## config.mk

```make
export PLATFORM = ihp-sg13g2
export DESIGN_NAME = alu_reservation_station_flat
export DESIGN_NICKNAME = d
export VERILOG_FILES = /design/src/rtl/alu_reservation_station_pkg.sv /design/src/rtl/alu_reservation_station_if.sv /design/src/rtl/rs_find_first.sv /design/src/rtl/alu_reservation_station.sv /design/src/flat_wrapper.sv
export SDC_FILE = /design/constraint.sdc
export NUM_CORES = 2
export LEC_CHECK = 0
export BUFFER_PORTS_ARGS = -buffer_cell sg13g2_buf_2
export CAP_MARGIN = 20
export CORE_ASPECT_RATIO = 1.5
export CORE_UTILIZATION = 40
export CTS_CLUSTER_SIZE = 7
export DETAILED_ROUTE_END_ITERATION = 8
export GPL_TIMING_DRIVEN = 0
export PLACE_DENSITY = 0.58
export SETUP_SLACK_MARGIN = 0.5
export SLEW_MARGIN = 0
export SYNTH_ARGS = -nofsm -noshare
export SYNTH_HDL_FRONTEND = slang
export SYNTH_SLANG_ARGS = --single-unit
```

## constraint.sdc

```tcl
create_clock -name in_clk -period 2.85 [get_ports in_clk]
set_input_delay 0.57 -clock in_clk [delete_from_list [all_inputs] [get_ports in_clk]]
set_output_delay 0.57 -clock in_clk [all_outputs]
set_load 0.005 [all_outputs]
```

## src/rtl/alu_reservation_station_pkg.sv

```systemverilog
// rtl/alu_reservation_station_pkg.sv - shared types for the ALU reservation station
package alu_reservation_station_pkg;

    localparam int GPR_SIZE = 64;
    localparam int RS_TAG_W = 4;

    typedef enum logic [3:0] {
        ALU_OP_PLUS, ALU_OP_MINUS, ALU_OP_AND, ALU_OP_ORR, ALU_OP_EOR,
        ALU_OP_MOV, ALU_OP_CSEL, ALU_OP_CSINC, ALU_OP_PASS
    } alu_op_t;

    typedef enum logic [3:0] {
        COND_EQ, COND_NE, COND_CS, COND_CC, COND_MI, COND_PL, COND_VS, COND_VC,
        COND_HI, COND_LS, COND_GE, COND_LT, COND_GT, COND_LE, COND_AL, COND_NV
    } cond_t;

    typedef logic [3:0]          nzcv_t;
    typedef logic [RS_TAG_W-1:0] rs_tag_t;

    typedef enum logic [1:0] {RS_FREE = 2'd0, RS_WAIT, RS_READY} rs_state_t;

    typedef struct packed {
        rs_state_t           state;
        alu_op_t             op;
        logic [5:0]          val_hw;
        logic                set_cc;
        cond_t               cond;
        logic [GPR_SIZE-1:0] val_a;
        rs_tag_t             tag_a;
        logic                rdy_a;
        logic [GPR_SIZE-1:0] val_b;
        rs_tag_t             tag_b;
        logic                rdy_b;
        nzcv_t               nzcv;
        rs_tag_t             nzcv_tag;
        logic                nzcv_rdy;
        rs_tag_t             dst_tag;
    } rs_entry_t;

    // True when a still-pending operand is produced by the current broadcast.
    function automatic logic cdb_hit(input logic cdb_valid, input logic rdy,
                                     input rs_tag_t tag, input rs_tag_t cdb_tag);
        return cdb_valid & ~rdy & (tag == cdb_tag);
    endfunction

endpackage

```

## src/rtl/alu_reservation_station_if.sv

```systemverilog
// rtl/alu_reservation_station_if.sv - dispatch, CDB and issue signals of the reservation station
interface alu_reservation_station_if import alu_reservation_station_pkg::*; #(
    parameter int TAG_W = RS_TAG_W
);
    logic                in_flush;
    logic                in_dispatch_valid;
    logic                out_dispatch_ready;
    alu_op_t             in_alu_op;
    logic [GPR_SIZE-1:0] in_val_a;
    logic [GPR_SIZE-1:0] in_val_b;
    logic [TAG_W-1:0]    in_tag_a;
    logic [TAG_W-1:0]    in_tag_b;
    logic                in_ready_a;
    logic                in_ready_b;
    logic [5:0]          in_alu_val_hw;
    logic                in_set_CC;
    cond_t               in_cond;
    nzcv_t               in_nzcv;
    logic [TAG_W-1:0]    in_nzcv_tag;
    logic                in_nzcv_ready;
    logic [TAG_W-1:0]    in_dst_tag;
    logic                in_cdb_valid;
    logic [TAG_W-1:0]    in_cdb_tag;
    logic [GPR_SIZE-1:0] in_cdb_value;
    logic                in_cdb_set_nzcv;
    nzcv_t               in_cdb_nzcv;
    logic                out_issue_valid;
    logic                in_fu_ready;
    alu_op_t             out_alu_op;
    logic [GPR_SIZE-1:0] out_val_a;
    logic [GPR_SIZE-1:0] out_val_b;
    logic [5:0]          out_alu_val_hw;
    logic                out_set_CC;
    cond_t               out_cond;
    nzcv_t               out_prev_nzcv;
    logic [TAG_W-1:0]    out_dst_tag;

    modport master (
        output in_flush, in_dispatch_valid, in_alu_op, in_val_a, in_val_b, in_tag_a, in_tag_b,
               in_ready_a, in_ready_b, in_alu_val_hw, in_set_CC, in_cond, in_nzcv, in_nzcv_tag,
               in_nzcv_ready, in_dst_tag, in_cdb_valid, in_cdb_tag, in_cdb_value,
               in_cdb_set_nzcv, in_cdb_nzcv, in_fu_ready,
        input  out_dispatch_ready, out_issue_valid, out_alu_op, out_val_a, out_val_b,
               out_alu_val_hw, out_set_CC, out_cond, out_prev_nzcv, out_dst_tag
    );

    modport slave (
        input  in_flush, in_dispatch_valid, in_alu_op, in_val_a, in_val_b, in_tag_a, in_tag_b,
               in_ready_a, in_ready_b, in_alu_val_hw, in_set_CC, in_cond, in_nzcv, in_nzcv_tag,
               in_nzcv_ready, in_dst_tag, in_cdb_valid, in_cdb_tag, in_cdb_value,
               in_cdb_set_nzcv, in_cdb_nzcv, in_fu_ready,
        output out_dispatch_ready, out_issue_valid, out_alu_op, out_val_a, out_val_b,
               out_alu_val_hw, out_set_CC, out_cond, out_prev_nzcv, out_dst_tag
    );

endinterface

```

## src/rtl/rs_find_first.sv

```systemverilog
// rtl/rs_find_first.sv - lowest-index set bit finder with valid flag
module rs_find_first #(
    parameter int N     = 4,
    parameter int IDX_W = $clog2(N)
) (
    input  logic [N-1:0]     i_req,
    output logic [IDX_W-1:0] o_idx,
    output logic             o_valid
);

    always_comb begin
        o_idx = '0;
        for (int i = N - 1; i >= 0; i--) begin
            if (i_req[i]) o_idx = IDX_W'(i);
        end
    end

    assign o_valid = |i_req;

endmodule

```

## src/rtl/alu_reservation_station.sv

```systemverilog
// rtl/alu_reservation_station.sv - holds ALU micro-ops until operands arrive, issues one per cycle
module alu_reservation_station import alu_reservation_station_pkg::*; #(
    parameter int RS_ENTRIES = 4,
    parameter int TAG_W      = RS_TAG_W
) (
    input logic                     in_clk,
    input logic                     in_rst_n,
    alu_reservation_station_if.slave bus
);
    localparam int IDX_W = $clog2(RS_ENTRIES);

    rs_entry_t             r_ent      [RS_ENTRIES];
    rs_entry_t             w_ent_nxt  [RS_ENTRIES];
    rs_entry_t             w_disp_ent;
    logic [RS_ENTRIES-1:0] w_free;
    logic [RS_ENTRIES-1:0] w_ready;
    logic [IDX_W-1:0]      w_alloc_idx;
    logic [IDX_W-1:0]      w_sel_idx;
    logic                  w_alloc_valid;
    logic                  w_sel_valid;
    logic                  w_dispatch_ready;
    logic                  w_disp_en;
    logic                  w_issue_load;
    logic [TAG_W-1:0]      w_cdb_tag;
    logic                  w_cdb_nzcv_valid;

    logic                  r_alive;
    logic                  r_issue_valid;
    alu_op_t               r_iss_op;
    logic [GPR_SIZE-1:0]   r_iss_val_a;
    logic [GPR_SIZE-1:0]   r_iss_val_b;
    logic [5:0]            r_iss_hw;
    logic                  r_iss_set_cc;
    cond_t                 r_iss_cond;
    nzcv_t                 r_iss_nzcv;
    rs_tag_t               r_iss_dst;

    always_comb begin
        for (int i = 0; i < RS_ENTRIES; i++) begin
            w_free[i]  = (r_ent[i].state == RS_FREE);
            w_ready[i] = (r_ent[i].state == RS_READY);
        end
    end

    rs_find_first #(.N(RS_ENTRIES)) u_alloc (.i_req(w_free),  .o_idx(w_alloc_idx), .o_valid(w_alloc_valid));
    rs_find_first #(.N(RS_ENTRIES)) u_select(.i_req(w_ready), .o_idx(w_sel_idx),   .o_valid(w_sel_valid));

    // r_alive keeps dispatch closed until the first clock after reset release.
    assign w_dispatch_ready = r_alive & w_alloc_valid;
    assign w_disp_en        = bus.in_dispatch_valid & w_dispatch_ready;
    assign w_issue_load     = w_sel_valid & (~r_issue_valid | bus.in_fu_ready);
    assign w_cdb_tag        = bus.in_cdb_tag;
    assign w_cdb_nzcv_valid = bus.in_cdb_valid & bus.in_cdb_set_nzcv;

    always_comb begin
        w_disp_ent          = '0;
        w_disp_ent.op       = bus.in_alu_op;
        w_disp_ent.val_hw   = bus.in_alu_val_hw;
        w_disp_ent.set_cc   = bus.in_set_CC;
        w_disp_ent.cond     = bus.in_cond;
        w_disp_ent.dst_tag  = bus.in_dst_tag;
        w_disp_ent.tag_a    = bus.in_tag_a;
        w_disp_ent.tag_b    = bus.in_tag_b;
        w_disp_ent.nzcv_tag = bus.in_nzcv_tag;
        w_disp_ent.rdy_a    = bus.in_ready_a | cdb_hit(bus.in_cdb_valid, bus.in_ready_a, bus.in_tag_a, w_cdb_tag);
        w_disp_ent.rdy_b    = bus.in_ready_b | cdb_hit(bus.in_cdb_valid, bus.in_ready_b, bus.in_tag_b, w_cdb_tag);
        w_disp_ent.nzcv_rdy = bus.in_nzcv_ready
                            | cdb_hit(w_cdb_nzcv_valid, bus.in_nzcv_ready, bus.in_nzcv_tag, w_cdb_tag);
        w_disp_ent.val_a    = bus.in_ready_a ? bus.in_val_a : bus.in_cdb_value;
        w_disp_ent.val_b    = bus.in_ready_b ? bus.in_val_b : bus.in_cdb_value;
        w_disp_ent.nzcv     = bus.in_nzcv_ready ? bus.in_nzcv : bus.in_cdb_nzcv;
        w_disp_ent.state    = (w_disp_ent.rdy_a & w_disp_ent.rdy_b & w_disp_ent.nzcv_rdy) ? RS_READY : RS_WAIT;
    end

    always_comb begin
        for (int i = 0; i < RS_ENTRIES; i++) begin
            w_ent_nxt[i] = r_ent[i];
            if (r_ent[i].state == RS_WAIT) begin
                if (cdb_hit(bus.in_cdb_valid, r_ent[i].rdy_a, r_ent[i].tag_a, w_cdb_tag)) begin
                    w_ent_nxt[i].val_a = bus.in_cdb_value;
                    w_ent_nxt[i].rdy_a = 1'b1;
                end
                if (cdb_hit(bus.in_cdb_valid, r_ent[i].rdy_b, r_ent[i].tag_b, w_cdb_tag)) begin
                    w_ent_nxt[i].val_b = bus.in_cdb_value;
                    w_ent_nxt[i].rdy_b = 1'b1;
                end
                if (cdb_hit(w_cdb_nzcv_valid, r_ent[i].nzcv_rdy, r_ent[i].nzcv_tag, w_cdb_tag)) begin
                    w_ent_nxt[i].nzcv     = bus.in_cdb_nzcv;
                    w_ent_nxt[i].nzcv_rdy = 1'b1;
                end
                if (w_ent_nxt[i].rdy_a & w_ent_nxt[i].rdy_b & w_ent_nxt[i].nzcv_rdy)
                    w_ent_nxt[i].state = RS_READY;
            end
            if (w_issue_load && (IDX_W'(i) == w_sel_idx))
                w_ent_nxt[i].state = RS_FREE;
            if (w_disp_en && (IDX_W'(i) == w_alloc_idx))
                w_ent_nxt[i] = w_disp_ent;
        end
    end

    always_ff @(posedge in_clk or negedge in_rst_n) begin
        if (!in_rst_n) begin
            for (int i = 0; i < RS_ENTRIES; i++) r_ent[i] <= '0;
            r_alive       <= 1'b0;
            r_issue_valid <= 1'b0;
            r_iss_op      <= ALU_OP_PLUS;
            r_iss_val_a   <= '0;
            r_iss_val_b   <= '0;
            r_iss_hw      <= '0;
            r_iss_set_cc  <= 1'b0;
            r_iss_cond    <= COND_EQ;
            r_iss_nzcv    <= '0;
            r_iss_dst     <= '0;
        end else if (bus.in_flush) begin
            for (int i = 0; i < RS_ENTRIES; i++) r_ent[i].state <= RS_FREE;
            r_alive       <= 1'b1;
            r_issue_valid <= 1'b0;
        end else begin
            for (int i = 0; i < RS_ENTRIES; i++) r_ent[i] <= w_ent_nxt[i];
            r_alive <= 1'b1;
            if (w_issue_load) begin
                r_issue_valid <= 1'b1;
                r_iss_op      <= r_ent[w_sel_idx].op;
                r_iss_val_a   <= r_ent[w_sel_idx].val_a;
                r_iss_val_b   <= r_ent[w_sel_idx].val_b;
                r_iss_hw      <= r_ent[w_sel_idx].val_hw;
                r_iss_set_cc  <= r_ent[w_sel_idx].set_cc;
                r_iss_cond    <= r_ent[w_sel_idx].cond;
                r_iss_nzcv    <= r_ent[w_sel_idx].nzcv;
                r_iss_dst     <= r_ent[w_sel_idx].dst_tag;
            end else if (bus.in_fu_ready) begin
                r_issue_valid <= 1'b0;
            end
        end
    end

    assign bus.out_dispatch_ready = w_dispatch_ready;
    assign bus.out_issue_valid    = r_issue_valid;
    assign bus.out_alu_op         = r_iss_op;
    assign bus.out_val_a          = r_iss_val_a;
    assign bus.out_val_b          = r_iss_val_b;
    assign bus.out_alu_val_hw     = r_iss_hw;
    assign bus.out_set_CC         = r_iss_set_cc;
    assign bus.out_cond           = r_iss_cond;
    assign bus.out_prev_nzcv      = r_iss_nzcv;
    assign bus.out_dst_tag        = r_iss_dst;

endmodule

```

## src/flat_wrapper.sv

```systemverilog
// flat-port wrapper written by rule: the top's interface ports become plain ports
module alu_reservation_station_flat import alu_reservation_station_pkg::*;
#(
    parameter int RS_ENTRIES = 4,
    parameter int TAG_W      = RS_TAG_W
)
  (in_clk, in_rst_n, bus_in_flush, bus_in_dispatch_valid, bus_in_alu_op, bus_in_val_a, bus_in_val_b, bus_in_tag_a, bus_in_tag_b, bus_in_ready_a, bus_in_ready_b, bus_in_alu_val_hw, bus_in_set_CC, bus_in_cond, bus_in_nzcv, bus_in_nzcv_tag, bus_in_nzcv_ready, bus_in_dst_tag, bus_in_cdb_valid, bus_in_cdb_tag, bus_in_cdb_value, bus_in_cdb_set_nzcv, bus_in_cdb_nzcv, bus_in_fu_ready, bus_out_dispatch_ready, bus_out_issue_valid, bus_out_alu_op, bus_out_val_a, bus_out_val_b, bus_out_alu_val_hw, bus_out_set_CC, bus_out_cond, bus_out_prev_nzcv, bus_out_dst_tag);
  alu_reservation_station_if #(.TAG_W(TAG_W)) bus_i ();
  input logic in_clk;
  input logic in_rst_n;
  input wire logic [$bits(bus_i.in_flush)-1:0] bus_in_flush;
  input wire logic [$bits(bus_i.in_dispatch_valid)-1:0] bus_in_dispatch_valid;
  input wire logic [$bits(bus_i.in_alu_op)-1:0] bus_in_alu_op;
  input wire logic [$bits(bus_i.in_val_a)-1:0] bus_in_val_a;
  input wire logic [$bits(bus_i.in_val_b)-1:0] bus_in_val_b;
  input wire logic [$bits(bus_i.in_tag_a)-1:0] bus_in_tag_a;
  input wire logic [$bits(bus_i.in_tag_b)-1:0] bus_in_tag_b;
  input wire logic [$bits(bus_i.in_ready_a)-1:0] bus_in_ready_a;
  input wire logic [$bits(bus_i.in_ready_b)-1:0] bus_in_ready_b;
  input wire logic [$bits(bus_i.in_alu_val_hw)-1:0] bus_in_alu_val_hw;
  input wire logic [$bits(bus_i.in_set_CC)-1:0] bus_in_set_CC;
  input wire logic [$bits(bus_i.in_cond)-1:0] bus_in_cond;
  input wire logic [$bits(bus_i.in_nzcv)-1:0] bus_in_nzcv;
  input wire logic [$bits(bus_i.in_nzcv_tag)-1:0] bus_in_nzcv_tag;
  input wire logic [$bits(bus_i.in_nzcv_ready)-1:0] bus_in_nzcv_ready;
  input wire logic [$bits(bus_i.in_dst_tag)-1:0] bus_in_dst_tag;
  input wire logic [$bits(bus_i.in_cdb_valid)-1:0] bus_in_cdb_valid;
  input wire logic [$bits(bus_i.in_cdb_tag)-1:0] bus_in_cdb_tag;
  input wire logic [$bits(bus_i.in_cdb_value)-1:0] bus_in_cdb_value;
  input wire logic [$bits(bus_i.in_cdb_set_nzcv)-1:0] bus_in_cdb_set_nzcv;
  input wire logic [$bits(bus_i.in_cdb_nzcv)-1:0] bus_in_cdb_nzcv;
  input wire logic [$bits(bus_i.in_fu_ready)-1:0] bus_in_fu_ready;
  output wire logic [$bits(bus_i.out_dispatch_ready)-1:0] bus_out_dispatch_ready;
  output wire logic [$bits(bus_i.out_issue_valid)-1:0] bus_out_issue_valid;
  output wire logic [$bits(bus_i.out_alu_op)-1:0] bus_out_alu_op;
  output wire logic [$bits(bus_i.out_val_a)-1:0] bus_out_val_a;
  output wire logic [$bits(bus_i.out_val_b)-1:0] bus_out_val_b;
  output wire logic [$bits(bus_i.out_alu_val_hw)-1:0] bus_out_alu_val_hw;
  output wire logic [$bits(bus_i.out_set_CC)-1:0] bus_out_set_CC;
  output wire logic [$bits(bus_i.out_cond)-1:0] bus_out_cond;
  output wire logic [$bits(bus_i.out_prev_nzcv)-1:0] bus_out_prev_nzcv;
  output wire logic [$bits(bus_i.out_dst_tag)-1:0] bus_out_dst_tag;
  assign bus_i.in_flush = bus_in_flush;
  assign bus_i.in_dispatch_valid = bus_in_dispatch_valid;
  assign bus_i.in_alu_op = bus_in_alu_op;
  assign bus_i.in_val_a = bus_in_val_a;
  assign bus_i.in_val_b = bus_in_val_b;
  assign bus_i.in_tag_a = bus_in_tag_a;
  assign bus_i.in_tag_b = bus_in_tag_b;
  assign bus_i.in_ready_a = bus_in_ready_a;
  assign bus_i.in_ready_b = bus_in_ready_b;
  assign bus_i.in_alu_val_hw = bus_in_alu_val_hw;
  assign bus_i.in_set_CC = bus_in_set_CC;
  assign bus_i.in_cond = bus_in_cond;
  assign bus_i.in_nzcv = bus_in_nzcv;
  assign bus_i.in_nzcv_tag = bus_in_nzcv_tag;
  assign bus_i.in_nzcv_ready = bus_in_nzcv_ready;
  assign bus_i.in_dst_tag = bus_in_dst_tag;
  assign bus_i.in_cdb_valid = bus_in_cdb_valid;
  assign bus_i.in_cdb_tag = bus_in_cdb_tag;
  assign bus_i.in_cdb_value = bus_in_cdb_value;
  assign bus_i.in_cdb_set_nzcv = bus_in_cdb_set_nzcv;
  assign bus_i.in_cdb_nzcv = bus_in_cdb_nzcv;
  assign bus_i.in_fu_ready = bus_in_fu_ready;
  assign bus_out_dispatch_ready = bus_i.out_dispatch_ready;
  assign bus_out_issue_valid = bus_i.out_issue_valid;
  assign bus_out_alu_op = bus_i.out_alu_op;
  assign bus_out_val_a = bus_i.out_val_a;
  assign bus_out_val_b = bus_i.out_val_b;
  assign bus_out_alu_val_hw = bus_i.out_alu_val_hw;
  assign bus_out_set_CC = bus_i.out_set_CC;
  assign bus_out_cond = bus_i.out_cond;
  assign bus_out_prev_nzcv = bus_i.out_prev_nzcv;
  assign bus_out_dst_tag = bus_i.out_dst_tag;
  alu_reservation_station #(.RS_ENTRIES(RS_ENTRIES), .TAG_W(TAG_W)) u_core (.in_clk(in_clk), .in_rst_n(in_rst_n), .bus(bus_i));
endmodule
```

Yosys cells after proc, flatten, opt, wreduce, memory -nomap -nowiden --
Index checks and enable logic that the tools add are counted.
Storage, ports and cells: bits of input ports 245, logic and storage cells 322, flip-flop bits (word level) 825, output and inout bits 153
Operators by class: multiplexer cells 90, equality and inequality tests 29, reductions and logical operators 66, $lt $le $gt $ge 1, bitwise logic cells 66
Operators by type and width (count):
- 2-to-1 mux 64 bit | 14
- 2-to-1 mux 168 bit | 4
- binary-select mux 168 bit (select 2 bit) | 1
- 2-to-1 mux 166 bit | 2
- 2-to-1 mux 65 bit | 4
- equality test 4 bit | 15
- 2-to-1 mux 2 bit | 25
- AND 1 bit | 44
- AND reduction 3 bit | 12
- nonzero test 2 bit | 16
- nonzero test 4 bit | 8
- 2-to-1 mux 1 bit | 31
- AND reduction 2 bit | 13
- 2-to-1 mux 4 bit | 5
- 2-to-1 mux 5 bit | 4
- NOT 1 bit | 17
- logical NOT 2 bit | 6
- equality test 2 x 1 -> 1 bit (second input constant) | 4
- equality test 2 bit (first input constant) | 4
- equality test 2 bit (second input constant) | 4
- logical AND 1 bit | 8
- OR reduction 4 bit | 2
- equality test 1 x 2 -> 1 bit (first input constant) | 2
- bitwise OR 1 bit | 4
- other kinds (3) | 3

Longest topological paths before layout --
word-level depth 12, depth in mapped cells 12, gate-level depth less buffers 6

Cells and area by module --
Synthesis repeated with hierarchy kept, for this count alone.
Unflattened totals: cell total of the unflattened synthesis 4046, area, all modules 79813.6 µm²
Modules (own cells, without submodules):
- alu_reservation_station | cells each 4034, instances 1, area an instance 79690.2 µm²
- rs_find_first | cells each 6, instances 2, area an instance 61.7 µm²

Least setup slack after synthesis --
OpenSTA, ideal clock, no wires.
path kind input-to-reg, start point in bus_in_cdb_tag[0], end point reg u_core.r_ent[456] (netlist name), arrival 1.555 ns, stages 9, required time 2.728 ns, setup time 0.122 ns, path slack 1.174 ns, cell sequence buf_4 > buf_8 > xor2_1 > nor3_2 > nand3_1 > a21oi_2 > buf_8 > buf_4 > mux2_1
Between the ends: cells in the longest elaborated chain, start to end 4
Ends and longest elaborated chain:
- start: declaration | RTL line flat_wrapper.sv:28 | input wire logic [$bits(bus_i.in_cdb_tag)-1:0] bus_in_cdb_tag;
- equality test 4 bit | RTL line alu_reservation_station_pkg.sv:43 | return cdb_valid & ~rdy & (tag == cdb_tag);
- AND 1 bit | RTL line alu_reservation_station_pkg.sv:43
- nonzero test 2 bit (no source line)
- AND reduction 3 bit (no source line)
Every way passes these cells. A chain may end at the register's enable or synchronous reset.

Worst setup path after layout --
start point in bus_in_cdb_valid, end point reg u_core.r_ent[116] (netlist name)
Between the ends: cells in the longest elaborated chain, start to end 4
Ends and longest elaborated chain:
- start: declaration | RTL line flat_wrapper.sv:27 | input wire logic [$bits(bus_i.in_cdb_valid)-1:0] bus_in_cdb_valid;
- AND 1 bit (2 in series) | RTL line alu_reservation_station_pkg.sv:43
- nonzero test 2 bit (no source line)
- AND reduction 3 bit (no source line)
Every way passes these cells.

==> run_results.csv <==
group,metric,value,unit
critical_path,cp.required,3.14,ns
place,place_area,0.0821,sq mm
power_and_ir_drop,ir_drop,8590,uV
drt,metal2_length,113,mm
yosys,yosysMostFrequentCell,"mux2_1",
yosys,synth-xor-area-share,1.08,%
floorplan,die_h,570,microns
drt,drtAntennaViolNets,0,
final_layout,final_cell_area,0.0903,sq mm
floorplan,num_rows,141,
clocking,clk_transition_reported_paths,0.02,ns
sta,setup_viol,0,
yosys,ys_ff_latch,825,
power_and_ir_drop,power,39.8,mW
power_and_ir_drop,p_sw,8.00,mW
final_layout,fin_util,47.5,%
clocking,cts_tree,"done",
clocking,clock_latency,0.42,ns
job,drv_cap,0,
floorplan,die-area,0.223,sq mm
place,port_buffers,313,
power_and_ir_drop,internal-power,31.8,mW
clocking,clkSinkCount,825,
drt,route.metal4.wl,7.58,mm
final_layout,final_nets,4643,
power_and_ir_drop,swShare,20.1,%
global_route,antenna_found_initial,10,
power_and_ir_drop,clockPowerShare,33.0,%
sta,slew_viol_final,0,
sta,slew_headroom,79.0,%
yosys,synth_cell_type_count,36,
drt,wl_metal3,93.4,mm
critical_path,end_kind,"register",
critical_path,crit_arrival,2.59,ns
sta,skew,0.0260,ns
drt,avgViaCountPerCell,7.04,
critical_path,worst_setup_path_start_kind,"input port",
clocking,htreeDepth,5,
sta,rsz0062_at_grt,"false",
yosys,synthesis.area,0.0764,sq mm
final_layout,seq_area,0.0404,sq mm
yosys,yosys_most_used_dff,"dfrbpq_1",
power_and_ir_drop,p_seq_share,53.3,%
clocking,ctsHoldBuffers,0,
sta,finalHoldViolCount,0,
status,status,"finished with violations",
sta,hold_slack,0.300,ns
floorplan,die_w,392,microns
power_and_ir_drop,power_density,441,mW/mm^2
floorplan,top_level_ports,398,
yosys,synth_area_leaders,"dfrbpq_1 53%, mux2_1 25%, a21oi_1 3.6%",
yosys,synth_compound_area_share,9.06,%
final_layout,nFillCells,10600,
floorplan,core-area,0.190,sq mm
power_and_ir_drop,power_leakage,6930,nW
yosys,yosys_warnings,1,
global_route,grt_pass1_wl,297,mm
drt,vias,31000,
yosys,syn_inst,3523,
floorplan,initial_core_util,40.3,%
yosys,synth.area.mux_share,25.0,%
drt,dr.first_iter.drc_count,2231,
drt,wl_per_cell,48.5,microns
sta,min_period,2.30,ns
yosys,yosysTopAreaCellShare,52.9,%
yosys,synth_comb_area_leader,"multiplexers",
drt,remaining_drc_errors,0,
status,violations,"max-fanout violations",
place,place_congestion,0.518,
place,dp_hpwl,167,mm
drt,wirelength,214,mm
clocking,root_buffer,"buf_16",
global_route,grtUsageTotal,12.2,%
yosys,synth_common_cells,"1051 x mux2_1, 825 x dfrbpq_1, 301 x a21oi_1, 250 x nor2_1, 166 x inv_1",
sta,drv_fanout,1,
critical_path,crit_type,"input port to register",
power_and_ir_drop,share_comb_of_total_power,13.8,%
final_layout,area_growth,18.1,%
sta,final.period_utilization,80.8,%
worst_hold_path,min_path_type,"register to register",
yosys,avgSynthCellArea,21.7,sq um
final_layout,drive_gt1_share,18.2,%
sta,max_clock_freq,434,MHz
yosys,synth_fp_nets,3768,
floorplan,nWellTaps,0,
global_route,grt_pass1_vias,32900,
yosys,yosys.area_share.simple,4.59,%
clocking,cts_max_path_buffers,4,
clocking,cts_inserted_buffers,167,
final_layout,multi_input_comb_area,0.0303,sq mm
critical_path,path_max_fanout,8,
global_route,overflow,0,
yosys,yosysTopAreaCell,"dfrbpq_1",
yosys,ys_seq_area_share,52.9,%
drt,first_pass_iters,5,
sta,worst_slew_pin_slew,0.527,ns
global_route,grt_start_max_net_pins,17,
==> layout by cell type (no fill, tap or decap), types with 4 or more instances in the layout <==
master,instances
o21ai_1,9
nor3_1,23
buf_16,183
a21oi_2,5
nor3_2,4
nor2b_1,7
buf_1,463
mux2_1,1051
buf_4,48
a22oi_1,162
a21o_1,6
xor2_1,54
a221oi_1,151
buf_2,459
inv_1,167
nand2b_1,14
nand2_2,8
buf_8,87
nand2_1,25
and2_1,72
dfrbpq_1,825
nand3_1,8
nor4_1,6
a21oi_1,301
nor2_1,250
==> power groups by stage <==
stage,logic [mW],clock network (mW),registers [mW]
floorplan,3.00,0,20.9
global placement,5.18,0,21.9
detailed placement,5.51,0,21.3
CTS,5.54,13.1,21.2
global route,6.06,13.6,21.4
finish,5.47,13.1,21.2
==> area by class of cell <==
class	instances	area share, %
multi-input combinational	2173	33.6
sequential	825	44.8
inverter	167	1.01
antenna	1	0.00603
clock buffer	177	8.90
tie	1	0.00804
timing repair buffer	706	6.42
clock inverter	1	0.00603
buffer	357	5.26
==> layer usage <==
metal / track usage [%] / share of wire [%]
Metal2: 30.1 / 53
Metal3: 19.2 / 44
Metal4: 0.437 / 3.5
Metal5: 0.00915 / 0.044
==> repair_timing <==
item | in CTS | in global routing
setup buffers | 0 | 3
gates resized for setup | 29 | 21
pin swaps | 0 | 2
setup endpoints to repair | 344 | 213
==> metrics by stage <==
stage	TNS (ns)	setup slack, ns	std cells
after detailed placement	-51.25	-0.403	4226
after CTS	0	0.500	4404
final	0	0.546	4408
after floorplan	0	1.17	3523
after global routing	0	0.501	4407
after global placement	-6697.28	-8.62	3836
==> critical path: stages <==
cell and delay (ns):
buf_2 0.06, inv_2 0.05, buf_1 0.16, nor4_1 0.19, nand4_1 0.24, o21ai_1 0.20, buf_2 0.14, buf_8 0.11
buf_4 0.22, buf_8 0.13, buf_1 0.29, mux2_1 0.23
==> final timing paths <==
path	from	end	slack [ns]	depth (start not counted)
max	bus_in_cdb_valid	u_core.r_ent[116]	0.55	12
min	u_core.bus.out_val_a[40]	u_core.bus.out_val_a[40]	0.30	2
max reg2reg	u_core.r_ent[334]	u_core.bus.out_val_a[60]	0.61	12
min reg2reg	u_core.bus.out_val_a[40]	u_core.bus.out_val_a[40]	0.30	2
max in group asynchronous	in_rst_n	u_core.r_ent[263]	0.85	7
min in group asynchronous	in_rst_n	u_core.r_ent[338]	1.14	4
==> cell families after synthesis <==
group / Yosys count
AND/OR/NAND/NOR: 430
multiplexers: 1051
XOR/XNOR: 57
AO/OA/AOI/OAI: 635
other: 1
buffers and inverters: 524
flip-flops: 825
==> state kept, by name (all words and copies together) (netlist names) <==
name	count
u_core.bus.out_dst_tag	4
u_core.bus.out_issue_valid	1
u_core.r_alive	1
u_core.bus.out_prev_nzcv	4
u_core.bus.out_val_b	64
u_core.bus.out_cond	4
u_core.bus.out_set_CC	1
u_core.bus.out_val_a	64
u_core.bus.out_alu_val_hw	6
u_core.bus.out_alu_op	4
u_core.r_ent	672
No activity file was read; power rests on OpenSTA's default activity.
